$ cat src/rtl/uart_rx_core.sv
// 8N1 UART receiver: two-flop input synchroniser, mid-bit sampling FSM,
// stop-bit check with one-cycle data-valid and framing-error strobes.
module uart_rx_core #(
    parameter int CLKS_PER_BIT = 217,
    parameter int CNT_W        = 16
) (
    input  logic       i_Clock,
    input  logic       i_Reset,
    input  logic       i_RX_Serial,
    output logic       o_RX_DV,
    output logic [7:0] o_RX_Byte,
    output logic       o_RX_Busy,
    output logic       o_Frame_Err
);

    localparam logic [CNT_W-1:0] TERMINAL = CNT_W'(CLKS_PER_BIT - 1);
    localparam logic [CNT_W-1:0] HALF     = CNT_W'((CLKS_PER_BIT - 1) / 2);

    typedef enum logic [2:0] {
        S_IDLE,
        S_START,
        S_DATA,
        S_STOP,
        S_WAIT_IDLE
    } rx_state_t;

    rx_state_t        r_State;
    logic             r_Sync1;
    logic             r_Sync2;
    logic [CNT_W-1:0] r_Count;
    logic [2:0]       r_BitIdx;
    logic [7:0]       r_Shift;

    logic w_RxS;
    logic w_Terminal;
    logic w_Half;

    assign w_RxS      = r_Sync2;
    assign w_Terminal = (r_Count == TERMINAL);
    assign w_Half     = (r_Count == HALF);

    // Synchroniser flops reset to the idle line level so reset release never looks like a start bit.
    always_ff @(posedge i_Clock or posedge i_Reset) begin
        if (i_Reset) begin
            r_Sync1 <= 1'b1;
            r_Sync2 <= 1'b1;
        end else begin
            r_Sync1 <= i_RX_Serial;
            r_Sync2 <= r_Sync1;
        end
    end

    always_ff @(posedge i_Clock or posedge i_Reset) begin
        if (i_Reset) begin
            r_State     <= S_IDLE;
            r_Count     <= '0;
            r_BitIdx    <= 3'd0;
            r_Shift     <= 8'h00;
            o_RX_DV     <= 1'b0;
            o_RX_Byte   <= 8'h00;
            o_RX_Busy   <= 1'b0;
            o_Frame_Err <= 1'b0;
        end else begin
            o_RX_DV     <= 1'b0;
            o_Frame_Err <= 1'b0;
            case (r_State)
                S_IDLE: begin
                    r_Count <= '0;
                    if (!w_RxS) begin
                        r_State   <= S_START;
                        o_RX_Busy <= 1'b1;
                    end
                end
                S_START: begin
                    if (w_Half) begin
                        r_Count <= '0;
                        if (!w_RxS) begin
                            r_State  <= S_DATA;
                            r_BitIdx <= 3'd0;
                        end else begin
                            r_State   <= S_IDLE;
                            o_RX_Busy <= 1'b0;
                        end
                    end else begin
                        r_Count <= r_Count + CNT_W'(1);
                    end
                end
                // Counting from mid-start, each terminal count lands on the centre of the next bit.
                S_DATA: begin
                    if (w_Terminal) begin
                        r_Count           <= '0;
                        r_Shift[r_BitIdx] <= w_RxS;
                        if (r_BitIdx == 3'd7) begin
                            r_State <= S_STOP;
                        end else begin
                            r_BitIdx <= r_BitIdx + 3'd1;
                        end
                    end else begin
                        r_Count <= r_Count + CNT_W'(1);
                    end
                end
                S_STOP: begin
                    if (w_Terminal) begin
                        r_Count <= '0;
                        if (w_RxS) begin
                            o_RX_Byte <= r_Shift;
                            o_RX_DV   <= 1'b1;
                            r_State   <= S_IDLE;
                            o_RX_Busy <= 1'b0;
                        end else begin
                            o_Frame_Err <= 1'b1;
                            r_State     <= S_WAIT_IDLE;
                        end
                    end else begin
                        r_Count <= r_Count + CNT_W'(1);
                    end
                end
                // A line held low after a bad stop bit is a break, not a new start bit.
                S_WAIT_IDLE: begin
                    r_Count <= '0;
                    if (w_RxS) begin
                        r_State   <= S_IDLE;
                        o_RX_Busy <= 1'b0;
                    end
                end
                default: begin
                    r_State   <= S_IDLE;
                    r_Count   <= '0;
                    o_RX_Busy <= 1'b0;
                end
            endcase
        end
    end

endmodule

$ cat config.mk
export PLATFORM = asap7
export DESIGN_NAME = uart_rx_core
export DESIGN_NICKNAME = d
export VERILOG_FILES = /design/src/rtl/uart_rx_core.sv
export SDC_FILE = /design/constraint.sdc
export NUM_CORES = 1
export LEC_CHECK = 0
export BUFFER_PORTS_ARGS = -buffer_cell BUFx3_ASAP7_75t_R
export CAP_MARGIN = 20
export CORE_AREA = 1.5 1.5 7.8 12.6
export CORNER = BC
export DETAILED_ROUTE_END_ITERATION = 10
export DIE_AREA = 0 0 9.3 14.1
export PLACE_DENSITY = 0.66
export RECOVER_POWER = 50
export SLEW_MARGIN = 20
export SYNTH_ARGS = -nofsm -noshare
export SYNTH_HDL_FRONTEND = slang
export SYNTH_SLANG_ARGS = --single-unit
$ cat constraint.sdc
# times in ps, capacitances in fF
create_clock -name i_Clock -period 340 [get_ports i_Clock]
set_clock_uncertainty 20 [all_clocks]
set_input_delay 17 -clock i_Clock [delete_from_list [all_inputs] [get_ports i_Clock]]
set_output_delay 17 -clock i_Clock [all_outputs]
set_load 5 [all_outputs]
# [Yosys cells after proc, flatten, opt, wreduce, memory -nomap -nowiden]
# Index checks and enable logic that the tools add are counted.
[word_totals] reg_bits=43 output_inout_bits=11 wordCells=70
[classes] add_sub_neg=2 order_cmp=2 eq_ne=15 n_mux=31 n_bitwise=1 n_reduce_logical=9
[ops] cell="2-to-1 mux 3 bit" count=11
[ops] cell="2-to-1 mux 16 bit" count=2
[ops] cell="one-hot mux 16 bit (2 select lines)" count=1
[ops] cell="adder 16 x 1 -> 16 bit (second input constant)" count=1
[ops] cell="equality test 16 x 7 -> 1 bit (second input constant)" count=1
[ops] cell="equality test 16 x 8 -> 1 bit (second input constant)" count=1
[ops] cell="inequality test 2 bit (second input constant)" count=8
[ops] cell="one-hot mux 3 bit (5 select lines)" count=1
[ops] cell="2-to-1 mux 1 bit" count=11
[ops] cell="bitwise mux 8 bit" count=1
[ops] cell="equality test 3 x 2 -> 1 bit (second input constant)" count=2
[ops] cell="equality test 3 bit (second input constant)" count=2
[ops] cell="one-hot mux 3 bit (2 select lines)" count=1
[ops] cell="AND reduction 6 bit" count=1
[ops] cell="one-hot mux 1 bit (5 select lines)" count=1
[ops] cell="AND reduction 5 bit" count=1
[ops] cell="less-than comparator 3 x 4 -> 1 bit (second input constant)" count=1
[ops] cell="AND reduction 4 bit" count=1
[ops] cell="adder 3 x 1 -> 3 bit (second input constant)" count=1
[ops] cell="demux 1 bit (select 3 bit)" count=1
[ops] cell="equality test 3 x 1 -> 1 bit (second input constant)" count=1
[ops] cell="greater-or-equal comparator 3 x 1 -> 1 bit (second input constant)" count=1
[ops] cell="logical NOT 3 bit" count=1
[ops] cell="AND reduction 3 bit" count=1
[ops] cell="6 further kinds" count=6

# [Depth between registers and ports, before layout]
[logic_depth] word_depth=5 ltp_mapped=7 mapped_depth_nobuf=6

# [Worst setup path after synthesis]
# OpenSTA, ideal clock, no wires.
[synth_path] path_kind="flip-flop to flip-flop" start="reg r_Count[4]" end="reg r_Count[15]" setup_ps=14.6 arrival_ps=219.1 setup_slack_ps=86.3 stages_incl_launch_ff=7 synth_period_minus_slack_ps=253.7 cell_sequence="DFFASRHQNx1 OR5x1 OR5x1 OR4x2 NOR2x2 XNOR2x1 AND2x4"
[synth_via] elab_chain_cells=3
[synth_lines] element="start: declaration" line_no="30" source="logic [CNT_W-1:0] r_Count;"
[synth_lines] element="start signal: assignment" line_no="85" source="r_Count <= r_Count + CNT_W'(1);"
[synth_lines] element="start signal: assignment" line_no="99" source="r_Count <= r_Count + CNT_W'(1);"
[synth_lines] element="start signal: assignment" line_no="115" source="r_Count <= r_Count + CNT_W'(1);"
[synth_lines] element="adder 16 x 1 -> 16 bit (tied with other cells)" line_no="85, 99, 115"
[synth_lines] element="2-to-1 mux 16 bit, on equally long branches" line_no="75, 90, 103"
[synth_lines] element="one-hot mux 16 bit (2 select lines) (*)" line_no="66" source="case (r_State)"
# Every way passes the cells marked *; elsewhere a longest branch is shown, timed or not.
# A chain may end at the register's enable or synchronous reset.

# [Final worst setup path]
[layout_path] start="reg r_Count[3]" end="reg r_Count[15]"
# Same word-level chain as after synthesis.

==> flow_metrics.py <==
metrics = {
    "status": {
        "status": "complete, no violations",
    },
    "logic_synthesis": {
        "synth_common_cells": "43 x DFFASRHQNx1, 35 x INVx1, 21 x NAND2x1",
        "yosys.area.top_type_share_pct": 49.8,
        "yosysSeqAreaShare_pct": 49.8,
        "synth_warnings": 1,
        "synth.area.top_cells": "DFFASRHQNx1 50%, NAND2x1 5.6%, AND3x1 4.8%",
        "yosysTopAreaCell": "DFFASRHQNx1",
        "synthArstFlopShare_pct": 100,
        "synth.most_common_cell": "DFFASRHQNx1",
        "synth_cells": 232,
        "ys_seq_elements": 43,
        "synth_ff_type": "DFFASRHQNx1",
        "syn_area_um2": 32.7,
        "synth_cell_types": 26,
        "avgSynthCellArea_um2": 0.141,
    },
    "sta": {
        "setup-violations-final": 0,
        "fin_ws_ps": 74.9,
        "holdWs_ps": 10.8,
        "fmax_mhz": 3770,
        "rsz0062_at_grt": "false",
        "finalCritPeriodShare_pct": 78.0,
        "drv_slew": 0,
        "relSlewSlack_pct": 64.3,
        "tns_ps": 0,
        "hold_viol": 0,
        "post-route-min-period_ps": 265,
        "tightest_slew_ps": 114,
    },
    "routing": {
        "routed_wl_um": 529,
        "via_per_inst": 5.69,
        "wl_m4_um": 22,
        "wl_m3_um": 308,
        "drt_iter0_drc": 74,
        "m2Wirelength_um": 184,
        "drc": 0,
        "drt-pass1-iter-count": 3,
        "wl_per_cell_um": 1.41,
        "vias": 2139,
        "ant_nets": 0,
    },
    "placement": {
        "place_congestion": 0.537,
        "post_dp_cell_area_um2": 37.5,
        "dp_slack_ps": 76.9,
        "portBuffers": 13,
        "post-place-cells": 360,
        "post-dp-hpwl_um": 399,
    },
    "worst_setup_path": {
        "cp-start-kind": "flop",
        "r2r.worst_path.cells": 6,
        "r2r_end": "r_Count[15]$_DFF_PP0_",
        "worstPathMaxFanout": 6,
        "setup.worst_path.end_class": "flop",
        "crit_type": "reg2reg",
        "cp-endpoint": "r_Count[15]$_DFF_PP0_",
        "critPathArrivalTime_ps": 274,
        "crit_path_start": "r_Count[3]$_DFF_PP0_",
        "timing.reg2reg.setup_slack_ps": 75,
        "r2r_start": "r_Count[3]$_DFF_PP0_",
        "worstPathRequired_ps": 349,
    },
    "global_route": {
        "grt_pass1_vias": 2121,
        "grt_pass1_wl_um": 901,
        "grt_max_degree": 32,
        "grt_usage_pct": 5.25,
        "overflow": 0,
    },
    "pwr": {
        "leakage_nw": 19.2,
        "p_clk_share_pct": 50.6,
        "seqPwrFrac_pct": 44.4,
        "power.switching_mw": 0.0696,
        "swShare_pct": 27.7,
        "p_per_area_mw_per_mm2": 6450,
        "p_int_mw": 0.182,
        "vdd_drop_max_uv": 2620,
        "combPwrFrac_pct": 5.0,
    },
    "finish": {
        "multi_input_area_um2": 14.3,
        "num-fill-cells": 406,
        "syn2layout_area_growth_pct": 19.2,
        "stdcell_count": 376,
        "n_antenna_cell": 0,
        "nets": 299,
        "final_layout_size_suffix_gt1_share_pct": 24.3,
        "seqCellArea_um2": 16.3,
        "stdcell_area_um2": 39.0,
    },
    "cts": {
        "clk_latency_ps": 42,
        "cts_sinks": 43,
        "cts_root_buf": "BUFx4",
        "clockBufferDepth": 2,
        "path_clk_slew_ps": 17,
        "h-tree-depth": 2,
        "cts_tree": "built",
        "post_cts_resized": 0,
        "cts_buffers": 5,
    },
    "floorplan": {
        "initial_core_util_pct": 48.4,
        "die_h_um": 14.1,
        "die_area_um2": 131,
        "core_area_um2": 67.7,
        "row_count": 40,
        "io_pins": 14,
        "die_w_um": 9.30,
    },
    "job": {
        "cap_violations": 0,
    },
    "worst_hold_path": {
        "hp-class": "in2async",
    },
}
-- kinds of logic after synthesis --
| logic type | Yosys count | share of synthesized area (%) |
|---|---|---|
| other | 1 | 0.134 |
| AO/OA/AOI/OAI | 31 | 10.6 |
| buffers and inverters | 43 | 6.46 |
| flip-flops | 43 | 49.8 |
| XOR/XNOR | 4 | 2.01 |
| AND/OR/NAND/NOR | 110 | 31.0 |
-- stage by stage --
step	power [mW]	util [%]
floorplan	0.124	-
global placement	0.126	55.5
detailed placement	0.126	55.5
CTS	0.254	57.8
global route	0.261	57.7
finish	0.252	57.7
-- worst max-delay path, stage by stage, from the launching register on --
cell and delay, ps:
DFFASRHQNx1 54, OR5x1 49, OR5x1 45, OR4x2 40, NOR2x2 11, XNOR2x1 17
AND2x4 15
-- per-layer routing --
layer	part of all wire, %	track usage, %	vias to the layer above
M2	35	9.10	1210
M3	58	12.7	61
M4	4.2	1.54	15
M5	2.8	1.90	0
M6	0	0	0
M7	0	0	-
M1	-	-	853
-- layout make-up --
class	instances	area share, %
Tie cell	43	4.82
Clock buffer	7	2.35
Multi-Input combinational cell	145	36.5
Inverter	35	3.92
Tap cell	80	5.98
Sequential cell	43	41.8
Timing Repair Buffer	23	4.60
-- how the worst min path moves through the flow --
stage / to / slack, ps / cells past startpoint
after global placement: r_Sync1$_DFF_PP1_ / -3 / 1
after floorplan: r_Sync1$_DFF_PP1_ / -13 / 0
after global routing: r_Sync1$_DFF_PP1_ / 12 / 6
after detailed placement: r_Sync1$_DFF_PP1_ / -3 / 1
final: r_Count[11]$_DFF_PP0_ / 11 / 6
after CTS: r_Count[11]$_DFF_PP0_ / 9 / 6
-- repair_timing --
action	CTS	global route
hold endpoints to repair	13	0
setup buffers	0	0
hold buffers	9	0
-- power groups by stage --
stage | clock network [mW] | registers (mW) | logic, mW
5_1_grt | 0.136 | 0.112 | 0.0137
6_report | 0.127 | 0.112 | 0.0127
2_1_floorplan | 0 | 0.114 | 0.00961
3_5_place_dp | 0 | 0.115 | 0.0106
4_1_cts | 0.129 | 0.112 | 0.0128
3_3_place_gp | 0 | 0.115 | 0.0106
-- state kept, by name, summed over array words and instances, names as in the netlist --
register	flops
o_Frame_Err	1
o_RX_Busy	1
o_RX_Byte	8
o_RX_DV	1
r_BitIdx	3
r_Count	16
r_Shift	8
r_State	3
r_Sync1	1
r_Sync2	1
-- layout by cell type (no fill, tap or decap), types with 2 or more instances in the layout --
cell type | Yosys | routed
NAND2x1 | 21 | 21
BUFx2 | 8 | 15
BUFx4 | 0 | 5
NOR2x1 | 15 | 15
OAI21x1 | 2 | 2
OA21x2 | 14 | 14
AO21x1 | 7 | 7
OR2x2 | 10 | 10
OR4x1 | 3 | 3
XOR2x2 | 3 | 3
DFFASRHQNx1 | 43 | 43
AO31x2 | 2 | 2
AND5x1 | 2 | 2
OR3x1 | 15 | 15
OA211x2 | 2 | 2
AND3x1 | 18 | 18
AOI21x1 | 3 | 3
TIEHIx1 | 1 | 43
AND4x1 | 14 | 14
AND2x2 | 7 | 7
BUFx3 | 0 | 8
INVx1 | 35 | 35
OR5x1 | 2 | 2
Note: power is estimated with default switching activity, not from simulation.
